===== src/rtl/ks10_bus_pkg.sv =====
// Shared KS10 backplane definitions: address-word flag positions, field
// ranges and the IO responder state encoding.
package ks10_bus_pkg;

    // Flag bit positions in the big-endian [0:35] address word
    localparam int FLAG_READ   = 3;
    localparam int FLAG_WRITE  = 5;
    localparam int FLAG_IO     = 10;
    localparam int FLAG_WRU    = 11;
    localparam int FLAG_VECT   = 12;
    localparam int FLAG_IOBYTE = 13;

    localparam int CTL_FIRST  = 14;
    localparam int CTL_LAST   = 17;
    localparam int ADDR_FIRST = 18;
    localparam int ADDR_LAST  = 35;

    typedef enum logic [1:0] {
        IDLE   = 2'd0,
        ACCESS = 2'd1,
        ACK    = 2'd2,
        ABORT  = 2'd3
    } resp_state_t;

endpackage


===== src/rtl/uba_bus_decode.sv =====
// Combinational address decode for an IO responder: checks the flag combination,
// controller number and register window, and yields the word index in the window.
module uba_bus_decode
    import ks10_bus_pkg::*;
#(
    parameter logic [3:0]  CTLNUM   = 4'd1,
    parameter logic [17:0] BASEADDR = 18'o763000,
    parameter int          NREGS    = 32
) (
    input  logic [0:35] busADDRI,
    output logic        match,
    output logic        isRead,
    output logic [7:0]  index
);

    localparam logic [18:0] BASE_EXT  = {1'b0, BASEADDR};
    localparam logic [18:0] LIMIT_EXT = BASE_EXT + 19'(NREGS);

    logic [3:0]  ctl;
    logic [17:0] addr;
    logic [17:0] offset;
    logic        rd_flag;
    logic        wr_flag;
    logic        in_window;
    logic        unused_bits;

    assign ctl     = busADDRI[CTL_FIRST:CTL_LAST];
    assign addr    = busADDRI[ADDR_FIRST:ADDR_LAST];
    assign rd_flag = busADDRI[FLAG_READ];
    assign wr_flag = busADDRI[FLAG_WRITE];

    // 19-bit compare so a window ending at the top of the space cannot wrap
    assign in_window = ({1'b0, addr} >= BASE_EXT) && ({1'b0, addr} < LIMIT_EXT);
    assign offset    = addr - BASEADDR;

    assign match  = busADDRI[FLAG_IO] && !busADDRI[FLAG_WRU] && !busADDRI[FLAG_VECT]
                    && (rd_flag ^ wr_flag) && (ctl == CTLNUM) && in_window;
    assign isRead = rd_flag;
    assign index  = offset[7:0];

    // Byte-write flag and the remaining flag bits have no effect on a word register
    assign unused_bits = ^{busADDRI[0:2], busADDRI[4], busADDRI[6:9],
                           busADDRI[FLAG_IOBYTE], offset[17:8]};

endmodule


===== src/rtl/uba_bus_responder.sv =====
// Target-side KS10 backplane responder: accepts IO reads/writes for its register
// window, strobes the local device and returns the ack, or flags a device timeout.
module uba_bus_responder
    import ks10_bus_pkg::*;
#(
    parameter logic [3:0]  CTLNUM   = 4'd1,
    parameter logic [17:0] BASEADDR = 18'o763000,
    parameter int          NREGS    = 32,
    parameter int          MAXWAIT  = 8
) (
    input  logic        clk,
    input  logic        rst,
    input  logic        busREQI,
    input  logic [0:35] busADDRI,
    input  logic [35:0] busDATAI,
    output logic        busACKO,
    output logic [35:0] busDATAO,
    output logic        devREAD,
    output logic        devWRITE,
    output logic [7:0]  devADDR,
    output logic [35:0] devDATAO,
    input  logic [35:0] devDATAI,
    input  logic        devACK,
    output logic        devTMO
);

    resp_state_t state_reg;
    logic [3:0]  count_reg;
    logic        is_read_reg;

    logic        dec_match;
    logic        dec_is_read;
    logic [7:0]  dec_index;

    uba_bus_decode #(
        .CTLNUM   (CTLNUM),
        .BASEADDR (BASEADDR),
        .NREGS    (NREGS)
    ) u_decode (
        .busADDRI (busADDRI),
        .match    (dec_match),
        .isRead   (dec_is_read),
        .index    (dec_index)
    );

    always_ff @(posedge clk or posedge rst) begin
        if (rst) begin
            state_reg   <= IDLE;
            count_reg   <= '0;
            is_read_reg <= 1'b0;
            busACKO     <= 1'b0;
            busDATAO    <= '0;
            devREAD     <= 1'b0;
            devWRITE    <= 1'b0;
            devADDR     <= '0;
            devDATAO    <= '0;
            devTMO      <= 1'b0;
        end else begin
            // All strobes are single-cycle; only the entering transition raises them
            busACKO  <= 1'b0;
            busDATAO <= '0;
            devREAD  <= 1'b0;
            devWRITE <= 1'b0;
            devTMO   <= 1'b0;

            case (state_reg)
                IDLE: begin
                    if (busREQI && dec_match) begin
                        devADDR     <= dec_index;
                        devDATAO    <= busDATAI;
                        is_read_reg <= dec_is_read;
                        count_reg   <= 4'(MAXWAIT);
                        devREAD     <= dec_is_read;
                        devWRITE    <= !dec_is_read;
                        state_reg   <= ACCESS;
                    end
                end
                ACCESS: begin
                    // An ack on the last allowed edge still wins over the timeout
                    if (devACK) begin
                        busACKO   <= 1'b1;
                        busDATAO  <= is_read_reg ? devDATAI : '0;
                        state_reg <= ACK;
                    end else if (count_reg == 4'd1) begin
                        devTMO    <= 1'b1;
                        state_reg <= ABORT;
                    end else begin
                        count_reg <= count_reg - 4'd1;
                    end
                end
                ACK:     state_reg <= IDLE;
                ABORT:   state_reg <= IDLE;
                default: state_reg <= IDLE;
            endcase
        end
    end

endmodule


===== config.mk =====
export PLATFORM = ihp-sg13g2
export DESIGN_NAME = uba_bus_responder
export DESIGN_NICKNAME = d
export VERILOG_FILES = /design/src/rtl/ks10_bus_pkg.sv /design/src/rtl/uba_bus_decode.sv /design/src/rtl/uba_bus_responder.sv
export SDC_FILE = /design/constraint.sdc
export NUM_CORES = 1
export LEC_CHECK = 0
export BUFFER_PORTS_ARGS = -buffer_cell sg13g2_buf_2
export CORE_ASPECT_RATIO = 0.7
export CORE_MARGIN = 20
export CORE_UTILIZATION = 42
export CTS_BUF_LIST = sg13g2_buf_2 sg13g2_buf_4 sg13g2_buf_8
export DETAILED_ROUTE_END_ITERATION = 16
export PLACE_DENSITY = 0.78
export RECOVER_POWER = 100
export SLEW_MARGIN = 40
export SYNTH_ARGS = -nofsm -noshare
export SYNTH_HDL_FRONTEND = slang
export SYNTH_SLANG_ARGS = --single-unit
export TNS_END_PERCENT = 100

===== constraint.sdc =====
create_clock -name clk -period 1.8 [get_ports clk]
set_input_delay 0 -clock clk [delete_from_list [all_inputs] [get_ports clk]]
set_output_delay 0 -clock clk [all_outputs]
set_load 0.01 [all_outputs]

==> results summary, run 1 <==
For this run the aggregate overflow at the end of global routing stands at 0. The number of gates resized after CTS was 0. Row generation in the floorplan step produced 26 rows. The post-CTS setup buffer count is 0. The number of clock buffers added by TritonCTS is 17. Setup repair after global routing left no endpoint under its margin.

The count of cells in the finished layout, fillers not included, comes to about 550. In this design, the critical path's most frequently occurring cell is sg13g2_buf_1. For hold timing, the worst endpoint is devWRITE.

The antenna violation net count after detailed routing is 0. The worst path required time came out at 1.90 ns. The maximum level of the CTS H-tree came out at 4.

The endpoint arrival time on the critical path is between 1.5 and 2 ns. The number of diodes added for antenna fixing is 0. The area taken by multi-input logic gates is about 1600 µm². The initial utilization of the core area, before any placement, comes to 0.434.

For this run, the number of Yosys warnings is 1. The post-synthesis cell count is approximately 230. The first global-routing pass estimated 24100 µm of wire. The netlist uses 22 different library cells. The critical path goes through dlygate4sd3_1, buf_1, xor2_1, nand3_1, nor4_2, buf_1, buf_1, mux2_1. The worst register-to-register path begins at state_reg[1]. The maximum fanout along the worst path is 8. The final-layout setup total negative slack is 0 ns.

The area overhead of the layout relative to synthesis is 55.6%. The number of nets produced by synthesis is around 350. The CTS tree is built. Across all register-to-register paths, the minimum setup slack is 0.31 ns. The clock skew after layout came out at ~0.0032 ns. The count of state elements after synthesis is just over 90. The floorplan step defined a die boundary enclosing around 26000 µm². The largest registers in the layout are busDATAO (36), devDATAO (36), devADDR (8). The initial antenna violation count is 0.

The max-slew violation count came out at 0. The placement-stage cell area came out at 8020 µm². The maximum count of clock buffers along a single path is 2. The via-per-instance ratio is about 5.1. The proportion of layout cells with a drive suffix above 1 came out at 0.218. The total clock sinks is 91. The most frequent standard cell in the layout excluding fill and tap cells is sg13g2_buf_1. The die height came out at approximately 140 µm. Of the available clock period, the critical path in the final layout requires 0.855.

The routed wirelength normalized by instance count is ~30 µm. The via count is 2810. Grouping stages by cell kind, the critical path spends the most delay in buffers and inverters. The clock slew at the register clock pins of the worst setup and hold paths came out at 0.03 ns. The largest incremental delay on the critical path came out at around 0.35 ns. The layout has 656 filler cells. IR analysis of the VDD net gives a maximum drop of between 2 and 2.5 mV.

The number of nets in the finished design is 655. The worst reg2reg path depth is 6. The worst setup path is captured at a flop.

The achievable clock frequency is 0.650 GHz. With fillers left out, the area of the finished cells amounts to approximately 9600 µm². The register area share after synthesis is 0.725. The all-layer global routing usage came out at 0.0856. The routability congestion estimate from global placement came out at a little under 0.6. The total wire length after detailed routing is 16500 µm. The number of iterations in the first detailed-routing pass came out at 4. STA classifies the critical path startpoint as an input pin. The run finished, with violations left.

The total chip power came out at approximately 0.0041 W. The netlist area before placement is just over 6000 µm². The number of max-fanout violations in the final report came to 1. The checks that failed: max-fanout violations. The core outline area is ~14000 µm². Counting tap cells, the placed design contains a total of 445 instances. Across the placement rows, the number of tap cells is 0. The maximum number of pins on one net before global-route repair came out at 17. The number of DRC violations after detailed-routing iteration 0 came out at approximately 120. The total count of hold-check failures in the final report is 0. The detailed placer's ending HPWL came out at ~12000 µm.

Of all cell types, the one taking the most synthesized area is sg13g2_dfrbpq_1. The minimum hold slack is approximately 0.018 ns. The footprint of the flip-flops and latches is approximately 4500 µm². The worst setup path is of the input pin to flop kind. The library cell used as clock root buffer is sg13g2_buf_8.

The number of top-level design ports is just under 200. The critical path contains buffers and inverters numbering 4 combined. The max-capacitance violation count came out at 0. The reg-to-reg endpoint is devDATAO[27]. The number of cells on the worst hold path came out at 4.

The remaining max-slew budget at the tightest pin is 0.903. Hold repair after CTS inserted just under 80 buffers. The number of global-route vias before repair came out at around 3100. The mean cell area of the mapped netlist came out at ~26 µm². Yosys attributes the largest share of cell area to sg13g2_dfrbpq_1 (73%), sg13g2_mux2_1 (12%), sg13g2_and2_1 (6.2%). Buffers placed on the I/O ports in this run total approximately 190. The leakage dissipation is 369 nW. The clock period minus final worst setup slack came out at around 1.5 ns.

The die boundary width came out at around 180 µm. For this design, the slowest cell found on the critical path is sg13g2_dlygate4sd3_1. The remaining routing DRC violations is 0.

Clock latency on the worst-skew pair, taken at its later pin, is around 0.22 ns. The portion of synthesized cell area occupied by the leading cell type is 0.725. In the layout the commonest cells are sg13g2_buf_1 (119), sg13g2_buf_2 (101), sg13g2_dfrbpq_1 (91). The actual transition at the worst max-transition pin is ~0.24 ns. The start point of the worst min-delay path is busADDRI[18].

Setup violations remaining at the end of the flow were counted as 0. The cell area power density came out at about 430 nW/µm². The worst min-delay path category is input pin to flop.
synthesized netlist by cell type:
cell type and number:
sg13g2_inv_1 3, sg13g2_xor2_1 1, sg13g2_o21ai_1 4, sg13g2_nand4_1 3, sg13g2_nor4_1 2, sg13g2_dfrbpq_1 91
sg13g2_a21o_1 2, sg13g2_and2_1 42, sg13g2_nand2_1 2, sg13g2_nor2b_1 12, sg13g2_mux2_1 42, sg13g2_buf_2 4
sg13g2_nand3_1 2, sg13g2_buf_4 1, sg13g2_nor3_1 2, sg13g2_and3_1 1, sg13g2_nor4_2 1, sg13g2_nor2_1 8
sg13g2_a22oi_1 1, sg13g2_a21oi_1 4, sg13g2_nand2b_1 2, sg13g2_buf_1 4
metrics by stage:
step / setup slack (ns) / util
2_1_floorplan: 0.0206 / -
5_1_grt: 0.136 / 0.676
3_5_place_dp: 0.444 / 0.567
6_report: 0.261 / 0.676
4_1_cts: 0.420 / 0.688
3_3_place_gp: 0.477 / 0.567
cell type report:
class	count	share of cell area
Timing Repair Buffer	299	0.321
Clock inverter	5	0.00285
Clock buffer	17	0.0419
Multi-Input combinational cell	131	0.166
Inverter	3	0.00171
Sequential cell	91	0.466
cell families after synthesis:
kind of cell    Yosys count  synth area share
compound gates           11            0.0177
xor+xnor                  1           0.00236
simple gates             77             0.115
flops                    91             0.725
buf+inv                  12            0.0156
mux                      42             0.124
worst register-to-register path, stage by stage, from the launching register on:
cell and delay, ns:
sg13g2_dfrbpq_1 0.19, sg13g2_nor2_1 0.08, sg13g2_nand4_1 0.17, sg13g2_nor4_2 0.19, sg13g2_buf_1 0.23, sg13g2_buf_1 0.27, sg13g2_mux2_1 0.24
how the worst max path moves through the flow:
stage / startpoint / endpoint / cells past startpoint
2_1_floorplan: rst / busACKO / 1
3_3_place_gp: state_reg[1] / devDATAO[21] / 6
3_5_place_dp: state_reg[0] / busDATAO[24] / 6
4_1_cts: state_reg[1] / devDATAO[35] / 7
5_1_grt: busADDRI[3] / devDATAO[27] / 8
6_report: busADDRI[3] / devDATAO[27] / 8
where the power goes:
group | switching, W | total, W | internal [W]
clock network | 0.000488 | 0.00118 | 0.000695
logic | 0.0000693 | 0.000226 | 0.000157
registers | 0.00000000614 | 0.00273 | 0.00273
layer usage:
layer	vias to the layer above	wire length [µm]	GRT usage
Metal2	1289	9710	0.234
Metal4	0	291	0
Metal3	41	6480	0.122
Metal5	-	0	0
Metal1	1480	-	-
(Power assumes the default switching activity.)
==> inputs of run 2 (changes only) <==
RECOVER_POWER = 25   (was 100)
SLEW_MARGIN = unset   (was 40)
==> run 2 against run 1 <==
Clock power is essentially flat; the flow still finishes with violations (max-fanout violations); design area grew 1.2%; power is essentially flat; utilization grew 0.82 points; wire length grew 0.55%; worst hold slack gained 0.0020 ns.
==> results summary, run 2 (same netlist as run 1, synthesis figures left out) <==
The number of global-route vias before repair came out at 3096 (unchanged). The most frequent standard cell in the layout excluding fill and tap cells is sg13g2_buf_2 (was sg13g2_buf_1). The clock period minus final worst setup slack came out at 1.40 ns (was 1.54 ns). The quantity of I/O buffers inserted on ports came to 186 (unchanged). Status: complete, but fails checks (unchanged). The global-route wire length before repair is 24100 µm (unchanged). The worst ir drop on vdd is 2.42 mV (was 2.34 mV). The final-layout setup total negative slack came to 0 ns (unchanged). The remaining routing DRC violations is 0 (unchanged).

The routed wirelength normalized by instance count came out at 30.3 µm (was 30.2 µm). The number of buffers added by the clock tree synthesis step is 17 (unchanged). The clock insertion delay at the later pin of the skew report came out at 0.22 ns (about the same). The total wire length after detailed routing came to 16600 µm (was 16500 µm). The via-per-instance ratio is 5.14 (was 5.15). The cell type of the slowest stage on the worst timing path is sg13g2_dlygate4sd3_1 (unchanged). Most frequent cells in the layout: sg13g2_buf_2 (156), sg13g2_dfrbpq_1 (91), sg13g2_dlygate4sd3_1 (79) (was sg13g2_buf_1 (119), sg13g2_buf_2 (101), sg13g2_dfrbpq_1 (91)). The maximum fanout along the worst path came out at 8 (unchanged). The core outline area was 14200 µm² (unchanged).

The maximum number of pins on one net before global-route repair came to 17 (unchanged). The all-layer global routing usage came out at 0.0856 (unchanged). The setup violation total in the final timing report is 0 (unchanged). The max-capacitance violation count is 0 (unchanged). The cell-internal power is 0.00358 W (about the same).

The clock skew after layout is 0.00373 ns (was 0.00315 ns). The clock slew at the register clock pins of the worst setup and hold paths came to 0.03 ns (about the same). The routed length on Metal2 came to 9890 µm (was 9710 µm). The detailed placer's ending HPWL came out at 12000 µm (unchanged). The global route total overflow is 0 (unchanged).

The via count came out at 2807 (was 2810). Unrepaired setup endpoints after global routing: false (unchanged). The share of total power in combinational logic is 0.055 (about the same). The actual transition at the worst max-transition pin came out at 0.243 ns (about the same). The class of the most critical setup path is input pin to flop (unchanged).

The routability congestion estimate from global placement came out at 0.577 (unchanged). The critical path capture point type is a flop (unchanged). The switching part of the total came to 0.135 (was 0.134). The count of instances resized after the clock tree is built is 0 (unchanged). Largest registers in the final layout: busDATAO (36), devDATAO (36), devADDR (8) (unchanged). The switching component of the power is 0.000559 W (was 0.000557 W). The largest incremental delay on the critical path came out at 0.35 ns (about the same). The library cell used as clock root buffer is sg13g2_buf_8 (unchanged). The cell area power density came out at 428 nW/µm² (was 433 nW/µm²).

The number of iterations in the first detailed-routing pass came out at 4 (unchanged). The total length of routed Metal3 wires came out at 6510 µm (was 6480 µm). The number of max-fanout violations in the final report came out at 1 (unchanged). The die area is 26100 µm² (unchanged). The number of nets in the finished design is 655 (unchanged).

The antenna violation net count after detailed routing is 0 (unchanged). The area overhead of the layout relative to synthesis is 57.5% (was 55.6%). The effective utilization at floorplan is 0.434 (unchanged). The endpoint arrival time on the critical path is 1.50 ns (was 1.64 ns). The proportion of layout cells with a drive suffix above 1 came out at 0.321 (was 0.218). The leakage dissipation came out at 373 nW (was 369 nW).

The Metal4 wirelength from detailed routing came to 163 µm (was 291 µm). The number of diodes added for antenna fixing came out at 0 (unchanged). The startpoint type of the worst setup path is an input pin (unchanged).

The worst path required time came out at 1.90 ns (about the same). The max-slew violation count is 0 (unchanged). The maximum level of the CTS H-tree is 4 (unchanged). The clock network power share is 0.286 (about the same). The power share of the sequential group came to 0.659 (was 0.660). The die boundary width is 185 µm (unchanged). The initial antenna violation count is 0 (unchanged).

The CTS tree is built (unchanged). The number of rows created at floorplan is 26 (unchanged). Violations in the final reports: max-fanout violations (unchanged). The top layer reached by signal wires is Metal4 (unchanged). The number of top-level design ports came to 196 (unchanged). The total clock sinks is 91 (unchanged).

The die height is 141 µm (unchanged). The worst min-delay path category is input pin to flop (unchanged). The achievable clock frequency was 0.712 GHz (was 0.650 GHz).

The final cell utilization of the core is 0.684 (was 0.676). The maximum count of clock buffers along a single path came to 2 (unchanged). Cell chain of the critical path: dlygate4sd3_1, buf_2, xor2_1, nand3_1, nor4_2, buf_8, buf_1, mux2_1 (was dlygate4sd3_1, buf_1, xor2_1, nand3_1, nor4_2, buf_1, buf_1, mux2_1). The final period utilization came out at 0.780 (was 0.855). The total count of hold-check failures in the final report came out at 0 (unchanged). The tap cell count is 0 (unchanged). The number of DRC violations after detailed-routing iteration 0 came out at 113 (was 117). The remaining max-slew budget at the tightest pin is 0.903 (unchanged).
run 2: path summary, 6_finish.rpt:
check                      cells past startpoint            to  slack, ns    startpoint
setup / recovery                               8  devDATAO[27]       0.40   busADDRI[3]
hold / removal                                 4      devWRITE       0.02  busADDRI[18]
setup reg to reg                               6  devDATAO[27]       0.40  state_reg[1]
hold reg to reg                                1    devADDR[7]       0.28    devADDR[7]
max in group asynchronous                      5    devADDR[1]       1.01           rst
min in group asynchronous                      2  busDATAO[35]       0.11           rst
run 2: final cells by class:
class	count	area (µm²)
fill	613	4470
sequential	91	4460
inverter	3	16.3
clock buffer	17	401
timing repair buffer	299	3190
clock inverter	5	27.2
multi-input combinational	131	1590
run 2: power by group through the flow:
stage / Clock, W / Sequential, W / Combinational [W]
2_1_floorplan: 0 / 0.00276 / 0.0000265
3_3_place_gp: 0 / 0.00276 / 0.000113
3_5_place_dp: 0 / 0.00276 / 0.000117
4_1_cts: 0.00121 / 0.00273 / 0.000224
5_1_grt: 0.00127 / 0.00273 / 0.000240
6_report: 0.00119 / 0.00273 / 0.000227
run 2: repair_timing:
action / CTS / global route
hold buffers: 79 / 0
hold endpoints to repair: 82 / 0
setup buffers: 0 / 0
run 2: worst max-delay path: cells and delay by family:
family	cells	cell delay, ns
muxes	1	0.23
xor gates and xnor gates	1	0.15
buffers and inverters	4	0.81
and+or+nand+nor	2	0.31
run 2: stage by stage:
stage,total power [W],hold WS [ns],cells,cell area (µm²),worst slack [ns]
after floorplan,0.00279,0.0528,234,6150,0.0206
after global placement,0.00287,0.143,445,8020,0.477
after detailed placement,0.00287,0.150,445,8020,0.444
after CTS,0.00416,0.00616,546,9740,0.420
after global routing,0.00424,0.0219,546,9680,0.269
final,0.00414,0.0196,546,9680,0.396
run 2: layer usage:
metal / GRT usage / up-vias
Metal1: - / 1481
Metal2: 0.234 / 1302
Metal3: 0.122 / 24
Metal4: 0 / 0
Metal5: 0 / -
==> inputs of run 3 (changes only) <==
clock period = 1.2 ns   (was 1.8 ns; I/O delays follow)
==> run 3 against run 2 <==
The run ends with max-fanout violations, negative setup slack unresolved; worst hold slack improved by 0.0087 ns; cell count increased by 1.6%; power increased by 50%; critical path type is now flop to flop; highest routed layer unchanged.
==> results summary, run 3 (same netlist as run 1, synthesis figures left out) <==
The number of inserted filler cells in the final layout was 603 (was 613). The setup violation total in the final timing report is 2 (was 0). The number of iterations in the first detailed-routing pass was 4 (unchanged). The initial antenna violation count is 0 (unchanged). Of the available clock period, the critical path in the final layout requires 1.00. The maximum fanout along the worst path is 7 (was 8).

The leakage dissipation came out at 361 nW (was 373 nW). The number of rows created at floorplan is 26 (unchanged). The die area was 26100 µm² (unchanged). The clock skew after layout came out at 0.00260 ns (was 0.00373 ns).

The number of cells on the worst hold path is 4 (unchanged). The number of nets in the finished design was 664 (was 655). Most frequent cells in the layout: sg13g2_buf_2 (182), sg13g2_dfrbpq_1 (91), sg13g2_dlygate4sd3_1 (79) (was sg13g2_buf_2 (156), sg13g2_dfrbpq_1 (91), sg13g2_dlygate4sd3_1 (79)).

Status: complete, but fails checks (unchanged). The total wire length after detailed routing came out at 16600 µm (about the same). The total count of hold-check failures in the final report is 0 (unchanged). The class of the most critical setup path is flop to flop (was input pin to flop).

The proportion of layout cells with a drive suffix above 1 came out at 0.382 (was 0.321). The critical path capture point type is a flop (unchanged). The number of buffers added by the clock tree synthesis step was 17 (unchanged).

The CTS tree is built (unchanged). The number of max-fanout violations in the final report is 1 (unchanged). The quantity of I/O buffers inserted on ports is 186 (unchanged). The actual transition at the worst max-transition pin is 0.228 ns (was 0.243 ns).

Violations in the final reports: max-fanout violations, negative setup slack (was max-fanout violations). The number of DRC violations after detailed-routing iteration 0 was 169 (was 113). The via-per-instance ratio is 5.10 (was 5.14).

The tap cell count is 0 (unchanged). The number of global-route vias before repair is 3061 (was 3096). The maximum number of pins on one net before global-route repair came out at 17 (unchanged). The cell area power density is 625 nW/µm² (was 428 nW/µm²). The routability congestion estimate from global placement came to 0.570 (was 0.577).

The die height is 141 µm (unchanged). The effective utilization at floorplan was 0.434 (unchanged). The via count was 2828 (was 2807). The clock slew at the register clock pins of the worst setup and hold paths came out at 0.03 ns (about the same). The placement-stage cell area is 8170 µm² (was 8020 µm²). The clock insertion delay at the later pin of the skew report came out at 0.22 ns (about the same). The final design instance area without fill came out at 9940 µm² (was 9680 µm²). The final worst-path setup slack was -0.00148 ns (was 0.396 ns).

The most frequent standard cell in the layout excluding fill and tap cells was sg13g2_buf_2 (unchanged). The core outline area came out at 14200 µm² (unchanged). The all-layer global routing usage came to 0.0844 (was 0.0856).

The remaining max-slew budget at the tightest pin came out at 0.909 (was 0.903). The library cell used as clock root buffer was sg13g2_buf_8 (unchanged). The remaining routing DRC violations came to 0 (unchanged). Timing would allow up to ~0.83 GHz. The global-route wire length before repair came out at 23700 µm (was 24100 µm). The global route total overflow is 0 (unchanged). The worst ir drop on vdd came to 4.54 mV (was 2.42 mV).

The number of top-level design ports is 196 (unchanged). The max-slew violation count is 0 (unchanged). Largest registers in the final layout: busDATAO (36), devDATAO (36), devADDR (8) (unchanged).

The final cell utilization of the core is 0.702 (was 0.684). The worst reg2reg path depth is 7 (was 6). The area overhead of the layout relative to synthesis is 61.8% (was 57.5%). The maximum count of clock buffers along a single path is 2 (unchanged). The worst path required time is 1.30 ns (was 1.90 ns). The maximum level of the CTS H-tree came to 4 (unchanged). The endpoint arrival time on the critical path came out at 1.30 ns (was 1.50 ns).

The antenna violation net count after detailed routing came out at 0 (unchanged). The max-capacitance violation count is 0 (unchanged). The clock period minus final worst setup slack is approximately 1.2 ns. The routed wirelength normalized by instance count is 29.9 µm (was 30.3 µm). The detailed placer's ending HPWL is 12100 µm (was 12000 µm). The number of diodes added for antenna fixing came to 0 (unchanged).

The total clock sinks came to 91 (unchanged). The die boundary width is 185 µm (unchanged). The startpoint type of the worst setup path is a flop (was input pin). The worst min-delay path category is input pin to flop (unchanged).

Unrepaired setup endpoints after global routing: true (was false).
## run 3: cell count changes in the layout (fill, tap and decap cells not counted), sizes merged
cell  previous run  this run
buf            237       246
## run 3: stage by stage
| step | setup WS [ns] | total power (W) | TNS (ns) | hold slack [ns] | instances |
|---|---|---|---|---|---|
| after floorplan | 0.0167 | 0.00418 | 0 | 0.0528 | 234 |
| after global placement | -0.0388 | 0.00431 | -0.395 | 0.150 | 451 |
| after detailed placement | -0.0618 | 0.00432 | -0.952 | 0.151 | 451 |
| after CTS | 0.0150 | 0.00623 | 0 | 0.0152 | 553 |
| after global routing | -0.0333 | 0.00636 | -0.230 | 0.0394 | 555 |
| final | -0.00148 | 0.00621 | -0.00184 | 0.0282 | 555 |
## run 3: metal layers
layer | wire length (µm) | track usage
Metal3 | 6170 | 0.116
Metal5 | 0 | 0
Metal2 | 10200 | 0.235
Metal4 | 218 | 0.00123
## run 3: critical path, cell delays in order, from the launching register on
cell and delay (ns):
sg13g2_dfrbpq_1 0.17, sg13g2_nor2_1 0.05, sg13g2_nand4_1 0.18, sg13g2_nor4_2 0.15
sg13g2_buf_2 0.15, sg13g2_buf_4 0.13, sg13g2_buf_8 0.09, sg13g2_mux2_1 0.16
## run 3: worst paths after layout
path | startpoint | slack [ns] | to
worst max-delay path | state_reg[1] | -0.001 | devDATAO[22]
worst min-delay path | busADDRI[18] | 0.03 | devWRITE
worst max register to register | state_reg[1] | -0.001 | devDATAO[22]
worst min register to register | devADDR[5] | 0.28 | devADDR[5]
max in group asynchronous | rst | 0.50 | busDATAO[33]
min in group asynchronous | rst | 0.16 | devDATAO[31]
## run 3: report_power, final
group | internal [W] | switching (W)
clock network | 0.00104 | 0.000735
registers | 0.00410 | 0.0000000103
logic | 0.000236 | 0.000103
total | 0.00537 | 0.000839
## run 3: repair_timing
| item | in CTS | in global routing |
|---|---|---|
| setup buffers | 1 | 2 |
| endpoints found under the hold margin | 82 | 0 |
| pin swaps | 1 | 2 |
| hold buffers | 79 | 0 |
| setup endpoints to repair | 27 | 56 |
| resized for setup | 0 | 9 |
## run 3: final cells by class
| class | instances | area [µm²] | share of cell area |
|---|---|---|---|
| Clock inverter | 5 | 27.2 | 0.00274 |
| Multi-Input combinational cell | 131 | 1590 | 0.160 |
| Timing Repair Buffer | 308 | 3440 | 0.346 |
| Sequential cell | 91 | 4460 | 0.448 |
| Clock buffer | 17 | 401 | 0.0403 |
| Inverter | 3 | 16.3 | 0.00164 |
